--- src/rtl/multicycle_control_unit.sv ---
`default_nettype none
// ============================================================================
// Module      : multicycle_control_unit
// Description : RV32I multicycle sequencer with memory handshake, timeout trap
//               and instruction-retire pulse.
// Revision    : 1.0 - initial release
// ============================================================================
module multicycle_control_unit #(
    parameter int ALUOP_W     = 4,
    parameter int MEM_TIMEOUT = 15,
    parameter int CNT_W       = 4
) (
    input  logic               clk,
    input  logic               rst_n,
    input  logic [6:0]         opcode_i,
    input  logic [2:0]         func3_i,
    input  logic [6:0]         func7_i,
    input  logic               mem_ready_i,
    output logic               mem_req_o,
    output logic               mem_we_o,
    output logic               iord_o,
    output logic               ir_write_o,
    output logic               pc_write_o,
    output logic               pc_write_cond_o,
    output logic [1:0]         pcsrc_o,
    output logic               alusrc_o,
    output logic [ALUOP_W-1:0] aluop_o,
    output logic               regwrite_o,
    output logic [1:0]         memtoreg_o,
    output logic               retire_o,
    output logic               trap_o,
    output logic [3:0]         state_o
);

    localparam logic [6:0] c_OP_R    = 7'b0110011;
    localparam logic [6:0] c_OP_I    = 7'b0010011;
    localparam logic [6:0] c_OP_LW   = 7'b0000011;
    localparam logic [6:0] c_OP_SW   = 7'b0100011;
    localparam logic [6:0] c_OP_BEQ  = 7'b1100011;
    localparam logic [6:0] c_OP_JAL  = 7'b1101111;
    localparam logic [6:0] c_OP_JALR = 7'b1100111;

    localparam logic [ALUOP_W-1:0] c_ALU_ADD  = ALUOP_W'(0);
    localparam logic [ALUOP_W-1:0] c_ALU_SUB  = ALUOP_W'(1);
    localparam logic [ALUOP_W-1:0] c_ALU_AND  = ALUOP_W'(2);
    localparam logic [ALUOP_W-1:0] c_ALU_OR   = ALUOP_W'(3);
    localparam logic [ALUOP_W-1:0] c_ALU_XOR  = ALUOP_W'(4);
    localparam logic [ALUOP_W-1:0] c_ALU_SLL  = ALUOP_W'(5);
    localparam logic [ALUOP_W-1:0] c_ALU_SRL  = ALUOP_W'(6);
    localparam logic [ALUOP_W-1:0] c_ALU_SRA  = ALUOP_W'(7);
    localparam logic [ALUOP_W-1:0] c_ALU_SLT  = ALUOP_W'(8);
    localparam logic [ALUOP_W-1:0] c_ALU_SLTU = ALUOP_W'(9);

    localparam logic [CNT_W-1:0] c_CNT_LIMIT = CNT_W'(MEM_TIMEOUT);
    localparam logic [CNT_W-1:0] c_CNT_MAX   = {CNT_W{1'b1}};

    typedef enum logic [3:0] {
        S_RESET   = 4'd0,
        S_FETCH   = 4'd1,
        S_DECODE  = 4'd2,
        S_EXEC    = 4'd3,
        S_ALU_WB  = 4'd4,
        S_ADDR    = 4'd5,
        S_MEM_RD  = 4'd6,
        S_MEM_WR  = 4'd7,
        S_LOAD_WB = 4'd8,
        S_BRANCH  = 4'd9,
        S_JUMP    = 4'd10,
        S_TRAP    = 4'd15
    } state_e;

    state_e           state_q, state_d;
    logic [CNT_W-1:0] cnt_q, cnt_d;
    logic             w_timeout;
    logic             w_wait_state;
    logic             w_unused_func7;

    // Only func7[5] distinguishes SUB/SRA; the other bits are don't-care here.
    assign w_unused_func7 = ^{func7_i[6], func7_i[4:0]};

    assign w_wait_state = (state_q == S_FETCH) || (state_q == S_MEM_RD) ||
                          (state_q == S_MEM_WR);
    assign w_timeout    = (MEM_TIMEOUT != 0) && (cnt_q == c_CNT_LIMIT) && !mem_ready_i;
    assign state_o      = state_q;

    always_ff @(posedge clk) begin
        if (!rst_n) begin
            state_q <= S_RESET;
            cnt_q   <= '0;
        end else begin
            state_q <= state_d;
            cnt_q   <= cnt_d;
        end
    end

    // Counter only advances while parked in a memory state; any move clears it.
    always_comb begin
        cnt_d = '0;
        if (w_wait_state && (state_d == state_q) && !mem_ready_i) begin
            cnt_d = (cnt_q == c_CNT_MAX) ? cnt_q : cnt_q + 1'b1;
        end
    end

    always_comb begin
        state_d         = state_q;
        mem_req_o       = 1'b0;
        mem_we_o        = 1'b0;
        iord_o          = 1'b0;
        ir_write_o      = 1'b0;
        pc_write_o      = 1'b0;
        pc_write_cond_o = 1'b0;
        pcsrc_o         = 2'b00;
        alusrc_o        = 1'b0;
        aluop_o         = c_ALU_ADD;
        regwrite_o      = 1'b0;
        memtoreg_o      = 2'b00;
        retire_o        = 1'b0;
        trap_o          = 1'b0;

        case (state_q)
            S_RESET: state_d = S_FETCH;
            S_FETCH: begin
                mem_req_o = 1'b1;
                if (mem_ready_i) begin
                    ir_write_o = 1'b1;
                    pc_write_o = 1'b1;
                    state_d    = S_DECODE;
                end else if (w_timeout) begin
                    state_d = S_TRAP;
                end
            end
            S_DECODE: begin
                case (opcode_i)
                    c_OP_R, c_OP_I:      state_d = S_EXEC;
                    c_OP_LW, c_OP_SW:    state_d = S_ADDR;
                    c_OP_BEQ:            state_d = S_BRANCH;
                    c_OP_JAL, c_OP_JALR: state_d = S_JUMP;
                    default:             state_d = S_TRAP;
                endcase
            end
            S_EXEC: begin
                alusrc_o = (opcode_i == c_OP_I);
                case (func3_i)
                    3'b000:  aluop_o = ((opcode_i == c_OP_R) && func7_i[5]) ? c_ALU_SUB : c_ALU_ADD;
                    3'b001:  aluop_o = c_ALU_SLL;
                    3'b010:  aluop_o = c_ALU_SLT;
                    3'b011:  aluop_o = c_ALU_SLTU;
                    3'b100:  aluop_o = c_ALU_XOR;
                    3'b101:  aluop_o = func7_i[5] ? c_ALU_SRA : c_ALU_SRL;
                    3'b110:  aluop_o = c_ALU_OR;
                    default: aluop_o = c_ALU_AND;
                endcase
                state_d = S_ALU_WB;
            end
            S_ALU_WB: begin
                regwrite_o = 1'b1;
                retire_o   = 1'b1;
                state_d    = S_FETCH;
            end
            S_ADDR: begin
                alusrc_o = 1'b1;
                state_d  = (opcode_i == c_OP_LW) ? S_MEM_RD : S_MEM_WR;
            end
            S_MEM_RD: begin
                mem_req_o = 1'b1;
                iord_o    = 1'b1;
                if (mem_ready_i) begin
                    state_d = S_LOAD_WB;
                end else if (w_timeout) begin
                    state_d = S_TRAP;
                end
            end
            S_MEM_WR: begin
                mem_req_o = 1'b1;
                mem_we_o  = 1'b1;
                iord_o    = 1'b1;
                if (mem_ready_i) begin
                    retire_o = 1'b1;
                    state_d  = S_FETCH;
                end else if (w_timeout) begin
                    state_d = S_TRAP;
                end
            end
            S_LOAD_WB: begin
                regwrite_o = 1'b1;
                memtoreg_o = 2'b01;
                retire_o   = 1'b1;
                state_d    = S_FETCH;
            end
            S_BRANCH: begin
                aluop_o         = c_ALU_SUB;
                pc_write_cond_o = 1'b1;
                pcsrc_o         = 2'b01;
                retire_o        = 1'b1;
                state_d         = S_FETCH;
            end
            S_JUMP: begin
                regwrite_o = 1'b1;
                memtoreg_o = 2'b10;
                pc_write_o = 1'b1;
                alusrc_o   = 1'b1;
                retire_o   = 1'b1;
                pcsrc_o    = (opcode_i == c_OP_JALR) ? 2'b11 : 2'b10;
                state_d    = S_FETCH;
            end
            S_TRAP:  trap_o  = 1'b1;
            default: state_d = S_TRAP;
        endcase
    end

endmodule
`default_nettype wire

--- config.mk ---
export PLATFORM = asap7
export DESIGN_NAME = multicycle_control_unit
export DESIGN_NICKNAME = d
export VERILOG_FILES = /design/src/rtl/multicycle_control_unit.sv
export SDC_FILE = /design/constraint.sdc
export NUM_CORES = 1
export LEC_CHECK = 0
export BUFFER_PORTS_ARGS = -buffer_cell BUFx2_ASAP7_75t_R
export CORE_ASPECT_RATIO = 1.1
export CORE_UTILIZATION = 39
export CORNER = TC
export CTS_CLUSTER_SIZE = 40
export DETAILED_ROUTE_END_ITERATION = 7
export MAX_ROUTING_LAYER = M5
export PLACE_DENSITY_LB_ADDON = 0.05
export SLEW_MARGIN = 20
export SYNTH_ARGS = -nofsm -noshare
export SYNTH_HDL_FRONTEND = slang
export SYNTH_SLANG_ARGS = --single-unit
--- constraint.sdc ---
# times in ps, capacitances in fF
create_clock -name clk -period 260 [get_ports clk]
set_input_delay 39 -clock clk [delete_from_list [all_inputs] [get_ports clk]]
set_output_delay 39 -clock clk [all_outputs]
set_load 10 [all_outputs]
==> results by group, run 1 <==
Worst setup path
  • FF-to-FF Start: state_o[3]$_SDFF_PN0_
  • Worst Reg-to-Reg Cells: 7
  • Most frequent CP cell: BUFx6f
  • Crit-path max FO: 4
  • CP delay by family, top: flip-flops
  • Worst setup path start: state_o[0]$_SDFF_PN0_
  • Setup crit end kind: output pin
  • Max incr delay on CP: 68 ps
  • Cell Chain, Critical Path: INVx3 > AND2x4 > AND3x4 > BUFx6f > OA211x2 > BUFx6f
  • Crit Path Category: reg -> out
  • Reg-to-reg endpoint: cnt_q[2]$_SDFFE_PN0N_
  • CP max stage cell: DFFHQNx1
  • Worst EP required: 221 ps
  • Buf/Inv on CP: 3
  • Crit path DAT: 242 ps
  • Worst R2R Setup Slack: 2 ps
  • Startpoint types: flip-flop

Timing
  • Min Hold Slack: 25.7 ps
  • RSZ-0062 raised after global routing: true
  • FMAX: 3.56 GHz
  • Crit share post-route: 1.08
  • Setup_tns: -134 ps
  • Final-report hold violation count: 0
  • Final worst setup slack: -21.2 ps
  • Slew @ Worst Pin: 52.3 ps
  • Clk_skew: 1.72 ps
  • Max_slew headroom: 0.837
  • Final worst path period need: 281 ps
  • Slew Limit Fails: 0
  • # setup viols final: 11

Hold path
  • HP Start: rst_n
  • Min-Delay Path Depth: 2
  • Hold EP: state_o[0]$_SDFF_PN0_
  • Worst Hold Class: in -> reg

Finish
  • N_diodes: 0
  • Most frequent cells in the layout: BUFx2, BUFx6f, BUFx3, AND3x1, INVx1
  • Most common cell after layout, fill and taps aside: BUFx2
  • Share of cells above drive strength 1: 0.558
  • Post-Layout Inst Area: 20.5 um2
  • Nets: 194
  • Non-filler instance count after layout: 216
  • Final Util: 0.633
  • P&R area growth vs syn: 58.4%

Clocking
  • Max H-tree Level: 1
  • TritonCTS clock tree: done
  • Num CTS Buffers: 3
  • Clock Latency Late Sink: 37 ps
  • Hold_buf cts: 0
  • Maximum clock insertion buffer count: 2
  • Clock-pin slew on the worst setup and hold paths: 15 ps
  • Clk sink count: 8
  • Clk root buf: BUFx2

Place
  • HPWL Detailed: 248 um
  • Setup WS pre-CTS: 2.39 ps
  • Placer Congestion: 0.517
  • Placed cell area: 17.8 um2
  • Placed cell count: 203
  • PortBufs: 35

Floorplan
  • Ports: 42
  • Die width: 7.49 um
  • FP Rows: 22
  • Area of the core: 32.4 um2
  • Total die area: 60.3 um2
  • DIE HEIGHT: 8.04 um
  • Initial core utilization: 0.400

Route
  • Remaining antenna violation count: 0
  • Final wirelength: 314 um
  • Post-route DRC violation count: 0
  • Vias: 1308
  • Routed len/inst: 1.45 um
  • Vias per cell: 6.06
  • Initial DRC count: 19
  • Drt first pass iters: 2

GRT
  • GRT overflow: 0
  • GRT Total Usage: 0.0789
  • Vias in the first global route: 1232
  • Largest net degree at the start of global routing: 19
  • Global-route wire length before repair: 498 um

Yosys
  • Cells after Synth: 119
  • Syn Area/Cell: 0.109 um2
  • XOR/XNOR share of the synthesized area: 0.0383
  • Mapped cell area: 12.9 um2
  • Adder-cell share of the synthesized area: 0
  • Netlist cell types: 30
  • Sequential share of the synthesized area: 0.180
  • FF+latch count, synth: 8
  • Post-Syn Nets: 139
  • Compound-gate portion of the synthesized area: 0.266
  • Main combinational cell family by area after synthesis: simple AND/OR/NAND/NOR gates
  • Syn. warnings: 1
  • Simple-gate share of the synthesized area: 0.405

Power and ir drop
  • Final Power: 385 uW
  • Leak Pwr: 24.7 nW
  • PwrDens: 18800 nW/um2
  • Peak VDD IR: 9.21 mV

Status
  • Status: complete, but fails checks
  • Failing checks: setup timing

Flow run
  • Max-cap violations: 0
==> Yosys cell counts (all sizes together) <==
cell type	instances	area (um2)
AND2	11	0.962
AND3	13	1.27
AND4	7	0.729
AND5	1	0.117
AO21	8	0.700
AO22	4	0.525
AO221	3	0.437
AO32	2	0.233
AOI21	2	0.233
BUF	8	0.787
DFFHQN	8	2.33
INV	13	0.642
NAND2	6	0.525
NOR2	5	0.437
OA21	6	0.612
OA211	4	0.467
OAI21	2	0.233
OR2	2	0.175
OR3	6	0.525
OR4	5	0.510
XOR2	3	0.496
==> repair_timing <==
action	CTS	global route
cloned	0	1
setup endpoints to repair	14	20
gates resized for setup	45	15
pin swaps	9	2
setup buffers	6	4
==> area by class of cell <==
cell class / instances / area (um2)
Inverter: 13 / 0.714
Fill cell: 186 / 11.9
Tap cell: 44 / 1.28
Timing Repair Buffer: 58 / 6.21
Multi-Input combinational cell: 90 / 9.75
Clock buffer: 3 / 0.219
Sequential cell: 8 / 2.33
==> worst reg2reg max path, stage delays in order (launching register included) <==
cell      delay, ps
DFFHQNx1         64
BUFx3            27
BUFx6f           19
XOR2x1           20
AO22x1           22
AO221x1          23
AND4x2           44
AND3x4           28
==> registers in the layout (all words and copies together), names as in the netlist <==
signal	cells
cnt_q	4
state_o	4
==> worst max path at each step <==
| stage | slack [ps] | to | cells past startpoint |
|---|---|---|---|
| after floorplan | 0.7 | retire_o | 4 |
| after global placement | 3 | cnt_q[2]$_SDFFE_PN0N_ | 6 |
| after detailed placement | 2 | cnt_q[2]$_SDFFE_PN0N_ | 6 |
| after CTS | -23 | aluop_o[2] | 6 |
| after global routing | -28 | aluop_o[1] | 6 |
| final | -21 | aluop_o[2] | 6 |
==> report_power, final <==
group | switching (mW) | total [mW] | leakage, nW | internal (mW)
clock network | 0.0114 | 0.0231 | 0.205 | 0.0118
logic | 0.164 | 0.306 | 22.7 | 0.142
registers | 0.00703 | 0.0558 | 1.77 | 0.0488
total | 0.183 | 0.385 | 24.7 | 0.203
==> cells by family (layout without fill, tap and decap cells) <==
kind of cell | after synthesis | count (layout)
buffers and inverters | 21 | 74
xor gates and xnor gates | 3 | 3
DFF | 8 | 8
AOI/OAI and AO/OA | 31 | 31
and+or+nand+nor | 56 | 56
==> metal layers <==
metal / track usage / part of all wire / routed length (um) / vias to the layer above
M7: - / 0 / 0 / -
M6: - / 0 / 0 / 0
M5: 0.0280 / 0.054 / 17 / 0
M4: 0.0155 / 0.054 / 17 / 21
M3: 0.124 / 0.49 / 153 / 61
M2: 0.127 / 0.40 / 125 / 690
M1: - / - / - / 536
No activity file was read; power rests on OpenSTA's default activity.
==> run 2, diff against run 1 <==
BUFFER_PORTS_ARGS = default   (was -buffer_cell BUFx2_ASAP7_75t_R)
DONT_BUFFER_PORTS = 1   (was default)
==> results by group, run 2 (synthesized netlist as in run 1, its figures left out) <==
Status
  • Status: complete, but fails checks
  • Failing checks: setup timing

Power and ir drop
  • Switching Power: 179 uW (-2.2%)
  • Net Sw Frac: 0.474 (about the same)
  • Peak VDD IR: 8.36 mV (-9.3%)
  • Combinational Power Share: 0.790 (-0.005)
  • Clock power share: 0.063 (+0.003)
  • Sequential share of power: 0.147 (+0.002)
  • Leak Pwr: 20.9 nW (-15%)
  • PwrDens: 20400 nW/um2 (+8.9%)
  • P_int: 198 uW (-2.3%)
  • Final Power: 376 uW (-2.3%)

Hold path
  • Min-Delay Path Depth: 1 (-1)
  • Worst Hold Class: in -> reg
  • Hold EP: state_o[2]$_SDFF_PN0_
  • HP Start: rst_n

Timing
  • Min Hold Slack: 5.42 ps (-20.3 ps)
  • Crit share post-route: 1.06 (-0.0223)
  • Clk_skew: 1.59 ps (-0.129 ps)
  • Max_slew headroom: 0.828 (-0.00852)
  • Final worst path period need: 275 ps (-5.79 ps)
  • Slew Limit Fails: 0 (unchanged)
  • FMAX: 3.63 GHz (+2.1%)
  • RSZ-0062 raised after global routing: true
  • Slew @ Worst Pin: 55.0 ps (+2.73 ps)
  • Final worst setup slack: -15.4 ps (+5.79 ps)
  • # setup viols final: 14 (+3)
  • Final-report hold violation count: 0 (unchanged)

Clocking
  • Clock Latency Late Sink: 37 ps (about the same)
  • TritonCTS clock tree: done
  • Clk sink count: 8 (unchanged)
  • Max H-tree Level: 1 (unchanged)
  • Clk root buf: BUFx2
  • Clock-pin slew on the worst setup and hold paths: 15 ps (about the same)
  • Maximum clock insertion buffer count: 2 (unchanged)
  • Num CTS Buffers: 3 (unchanged)

Finish
  • N_diodes: 0 (unchanged)
  • Most frequent cells in the layout: BUFx6f, BUFx3, AND3x1, INVx1
  • Nets: 170 (-12%)
  • P&R area growth vs syn: 42.2%
  • Fill count: 190 (+2.2%)
  • Share of cells above drive strength 1: 0.486 (-0.0717)

Worst setup path
  • Worst Reg-to-Reg Cells: 8 (+1)
  • Reg-to-reg endpoint: cnt_q[2]$_SDFFE_PN0N_
  • Crit Path Category: reg -> out
  • FF-to-FF Start: state_o[0]$_SDFF_PN0_
  • Cell Chain, Critical Path: INVx3 > AND2x4 > AND3x4 > AND4x1 > OR3x2
  • Crit path DAT: 236 ps (-6 ps)
  • Buf/Inv on CP: 1 (-2)
  • Worst setup path start: state_o[0]$_SDFF_PN0_
  • CP max stage cell: DFFHQNx1
  • CP delay by family, top: simple AND/OR/NAND/NOR gates
  • Crit-path max FO: 5 (+1)
  • Startpoint types: flip-flop
  • Max incr delay on CP: 67 ps (about the same)
  • Worst R2R Setup Slack: -4 ps (-6 ps)
  • Worst EP required: 221 ps (about the same)
  • Setup crit end kind: output pin

Floorplan
  • FP Rows: 22 (unchanged)
  • Die width: 7.49 um (unchanged)
  • DIE HEIGHT: 8.04 um (unchanged)
  • Initial core utilization: 0.400 (unchanged)
  • Area of the core: 32.4 um2 (unchanged)
  • Total die area: 60.3 um2 (unchanged)
  • Ports: 42 (unchanged)

GRT
  • GRT Total Usage: 0.0789 (about the same)
  • Largest net degree at the start of global routing: 19 (unchanged)
  • Vias in the first global route: 1175 (-4.6%)
  • GRT overflow: 0 (unchanged)
  • Global-route wire length before repair: 491 um (-1.4%)

Place
  • Placer Congestion: 0.564 (+9.0%)
  • HPWL Detailed: 237 um (-4.4%)
  • PortBufs: 0 (-100%)

Route
  • Final wirelength: 304 um (-3.2%)
  • Drt first pass iters: 3 (+1)
  • Routed len/inst: 1.58 um (+8.9%)
  • Vias per cell: 6.27 (+3.6%)
  • Post-route DRC violation count: 0 (unchanged)
  • Initial DRC count: 53 (+34)
  • Vias: 1204 (-8.0%)
  • Remaining antenna violation count: 0 (unchanged)

Flow run
  • Max-cap violations: 0 (unchanged)
run 2: cell type report:
| class | instances | area, um2 | area share |
|---|---|---|---|
| inverter | 13 | 0.700 | 0.0380 |
| sequential | 8 | 2.33 | 0.127 |
| timing repair buffer | 34 | 4.07 | 0.221 |
| multi-input combinational | 90 | 9.81 | 0.533 |
| clock buffer | 3 | 0.219 | 0.0119 |
| tap | 44 | 1.28 | 0.0697 |
run 2: power by group through the flow:
stage	sequential, mW	combinational (mW)	clock [mW]
after global routing	0.0560	0.306	0.0254
after global placement	0.0570	0.245	0
after detailed placement	0.0570	0.246	0
final	0.0554	0.297	0.0236
after floorplan	0.0551	0.205	0
after CTS	0.0555	0.281	0.0239
run 2: how the worst max path moves through the flow:
stage / end / depth (start not counted)
CTS: alusrc_o / 5
floorplan: retire_o / 4
global route: alusrc_o / 5
finish: alusrc_o / 5
global placement: cnt_q[2]$_SDFFE_PN0N_ / 6
detailed placement: cnt_q[2]$_SDFFE_PN0N_ / 6
run 2: timing repair:
action	CTS	global route
setup endpoints to repair	10	19
hold endpoints to repair	0	1
resized for setup	8	12
gates cloned	0	0
hold buffers	0	1
pin swaps	10	7
setup buffers	8	7
run 2: routing by layer:
metal / GRT usage / wire, um / vias up
M7: - / 0 / -
M6: - / 0 / 0
M5: 0.0274 / 21 / 0
M4: 0.0262 / 24 / 22
M3: 0.117 / 144 / 62
M2: 0.126 / 113 / 632
M1: - / - / 488
run 2: through the flow:
| stage | setup TNS, ps | worst slack (ps) | utilization | area [um2] | cells |
|---|---|---|---|---|---|
| global route | -210 | -23.1 | 0.568 | 18.4 | 192 |
| CTS | -81.3 | -18.7 | 0.541 | 17.5 | 186 |
| floorplan | 0 | 0.731 | - | 13.3 | 119 |
| global placement | 0 | 9.69 | 0.497 | 16.1 | 175 |
| detailed placement | 0 | 11.3 | 0.497 | 16.1 | 175 |
| finish | -81.6 | -15.4 | 0.568 | 18.4 | 192 |
==> run 3, diff against run 2 <==
CORE_ASPECT_RATIO = 0.75   (was 1.1)
==> results by group, run 3 (synthesized netlist as in run 1, its figures left out) <==
Status
  • Status: complete, but fails checks
  • Failing checks: setup timing

Place
  • Setup WS pre-CTS: 3.52 ps (-7.76 ps)
  • PortBufs: 0 (unchanged)
  • Placed cell count: 167 (-4.6%)
  • HPWL Detailed: 245 um (+3.1%)
  • Placer Congestion: 0.587 (+4.2%)

Worst setup path
  • Worst R2R Setup Slack: 8 ps (+12 ps)
  • FF-to-FF Start: state_o[1]$_SDFF_PN0_
  • Max incr delay on CP: 79 ps (+12 ps)
  • Crit Path Category: reg -> out
  • Worst setup path start: state_o[1]$_SDFF_PN0_
  • Most frequent CP cell: AO21x1
  • Startpoint types: flip-flop
  • Last element of the critical path: retire_o
  • Reg-to-reg endpoint: cnt_q[2]$_SDFFE_PN0N_
  • Worst EP required: 221 ps (about the same)
  • Crit-path max FO: 7 (+2)
  • CP max stage cell: DFFHQNx2
  • Crit path DAT: 245 ps (+8 ps)
  • Setup crit end kind: output pin
  • Cell Chain, Critical Path: OR2x2 > NOR2x1 > AO21x1 > AND3x1 > AO21x1 > BUFx6f
  • Worst Reg-to-Reg Cells: 6 (-2)

GRT
  • Vias in the first global route: 1092 (-7.1%)
  • GR Util M2: 0.153 (+0.0272)
  • Largest net degree at the start of global routing: 19 (unchanged)
  • Global routing usage on M4: 0.0307 (+0.00450)
  • M3 usage: 0.115 (-0.00277)
  • Most Crowded Layer GR: M2
  • Global-route wire length before repair: 500 um (+1.8%)
  • GRT overflow: 0 (unchanged)
  • GRT Total Usage: 0.0841 (+0.00523)

Finish
  • Fill count: 188 (-1.1%)
  • Area taken by multi-input logic gates: 9.83 um2 (+0.15%)
  • Final Util: 0.551 (-0.0174)
  • Share of cells above drive strength 1: 0.486 (-0.000571)
  • Most frequent cells in the layout: BUFx3, BUFx6f, AND3x1, INVx1, AO21x1
  • Nets: 164 (-3.5%)
  • Non-filler instance count after layout: 178 (-7.3%)
  • Seq. cell area: 2.36 um2 (+1.2%)
  • N_diodes: 0 (unchanged)
  • Most common cell after layout, fill and taps aside: BUFx3
  • P&R area growth vs syn: 36.3%

Floorplan
  • Ports: 42 (unchanged)
  • FP Rows: 18 (-18%)
  • Total die area: 60.5 um2 (+0.37%)
  • Initial core utilization: 0.404 (+0.00473)
  • Area of the core: 32.0 um2 (-1.2%)
  • DIE HEIGHT: 6.99 um (-13%)
  • Die width: 8.65 um (+15%)

Timing
  • Final worst path period need: 284 ps (+8.41 ps)
  • Setup_tns: -102 ps (-20.5 ps)
  • Crit share post-route: 1.09 (+0.0323)
  • Final worst setup slack: -23.8 ps (-8.41 ps)
  • Max_slew headroom: 0.820 (-0.00798)
  • Slew Limit Fails: 0 (unchanged)
  • Final-report hold violation count: 0 (unchanged)
  • # setup viols final: 12 (-2)
  • RSZ-0062 raised after global routing: true
  • Slew @ Worst Pin: 57.6 ps (+2.56 ps)
  • FMAX: 3.52 GHz (-3.0%)
  • Clk_skew: 2.23 ps (+0.647 ps)

Route
  • Vias per cell: 6.58 (+4.9%)
  • WL M4: 31 um (+29%)
  • Routed len/inst: 1.76 um (+11%)
  • Post-route DRC violation count: 0 (unchanged)
  • Wire length on M2: 137 um (+21%)
  • Remaining antenna violation count: 0 (unchanged)
  • Final wirelength: 314 um (+3.3%)
  • Vias: 1171 (-2.7%)
  • M3 routed WL: 131 um (-9.0%)
  • Drt first pass iters: 2 (-1)
  • Initial DRC count: 44 (-17%)

Clocking
  • Clk sink count: 8 (unchanged)
  • Clock-pin slew on the worst setup and hold paths: 17 ps (+2 ps)
  • Num CTS Buffers: 3 (unchanged)
  • Clock Latency Late Sink: 38 ps (about the same)
  • Maximum clock insertion buffer count: 2 (unchanged)
  • Max H-tree Level: 1 (unchanged)
  • TritonCTS clock tree: done
  • Clk root buf: BUFx2

Hold path
  • Worst Hold Class: in -> reg

Flow run
  • Max-cap violations: 0 (unchanged)

Power and ir drop
  • PwrDens: 20400 nW/um2 (-0.42%)
  • Peak VDD IR: 3.46 mV (-59%)
  • Leak Pwr: 19.9 nW (-4.7%)
[run 3: cell type report]
cell class	instances	area share
Clock buffer	3	0.0124
Multi-Input combinational cell	90	0.557
Tap cell	36	0.0595
Inverter	13	0.0397
Timing Repair Buffer	28	0.198
Sequential cell	8	0.134
[run 3: repair_timing]
item | in CTS | in global routing
pin swaps | 7 | 5
setup buffers | 4 | 4
hold buffers | 1 | 0
hold endpoints to repair | 1 | 0
endpoints found under the setup margin | 15 | 17
gates resized for setup | 12 | 10
[run 3: worst min-delay path by stage]
stage,from,to,slack [ps],cells past startpoint
2_1_floorplan,rst_n,state_o[0]$_SDFF_PN0_,42,1
4_1_cts,rst_n,state_o[1]$_SDFF_PN0_,3,2
6_report,rst_n,state_o[3]$_SDFF_PN0_,2,2
5_1_grt,rst_n,state_o[3]$_SDFF_PN0_,2,2
3_3_place_gp,rst_n,state_o[0]$_SDFF_PN0_,43,1
3_5_place_dp,rst_n,state_o[0]$_SDFF_PN0_,43,1
[run 3: routing by layer]
layer,vias up,part of all wire
M7,-,0
M6,0,0
M5,0,0.041
M4,26,0.099
M3,72,0.42
M2,598,0.44
M1,475,-
[run 3: critical path: cells and delay by family, from the launching register on]
family / cells / cell delay [ps]
compound gates: 2 / 34
buf+inv: 1 / 23
flops: 1 / 79
simple gates: 3 / 68
[run 3: where the power goes]
group | leakage, nW | switching [mW] | internal, mW
Sequential | 1.88 | 0.0113 | 0.0495
Combinational | 17.9 | 0.152 | 0.122
Clock | 0.205 | 0.0129 | 0.0118
Total | 19.9 | 0.176 | 0.183
[run 3: through the flow]
stage | total power [mW] | instance area (um2) | hold WS [ps]
2_1_floorplan | 0.260 | 13.3 | 42.1
5_1_grt | 0.369 | 17.6 | 1.62
3_3_place_gp | 0.300 | 15.7 | 42.7
3_5_place_dp | 0.300 | 15.7 | 42.8
4_1_cts | 0.343 | 16.9 | 3.13
6_report | 0.359 | 17.6 | 2.16
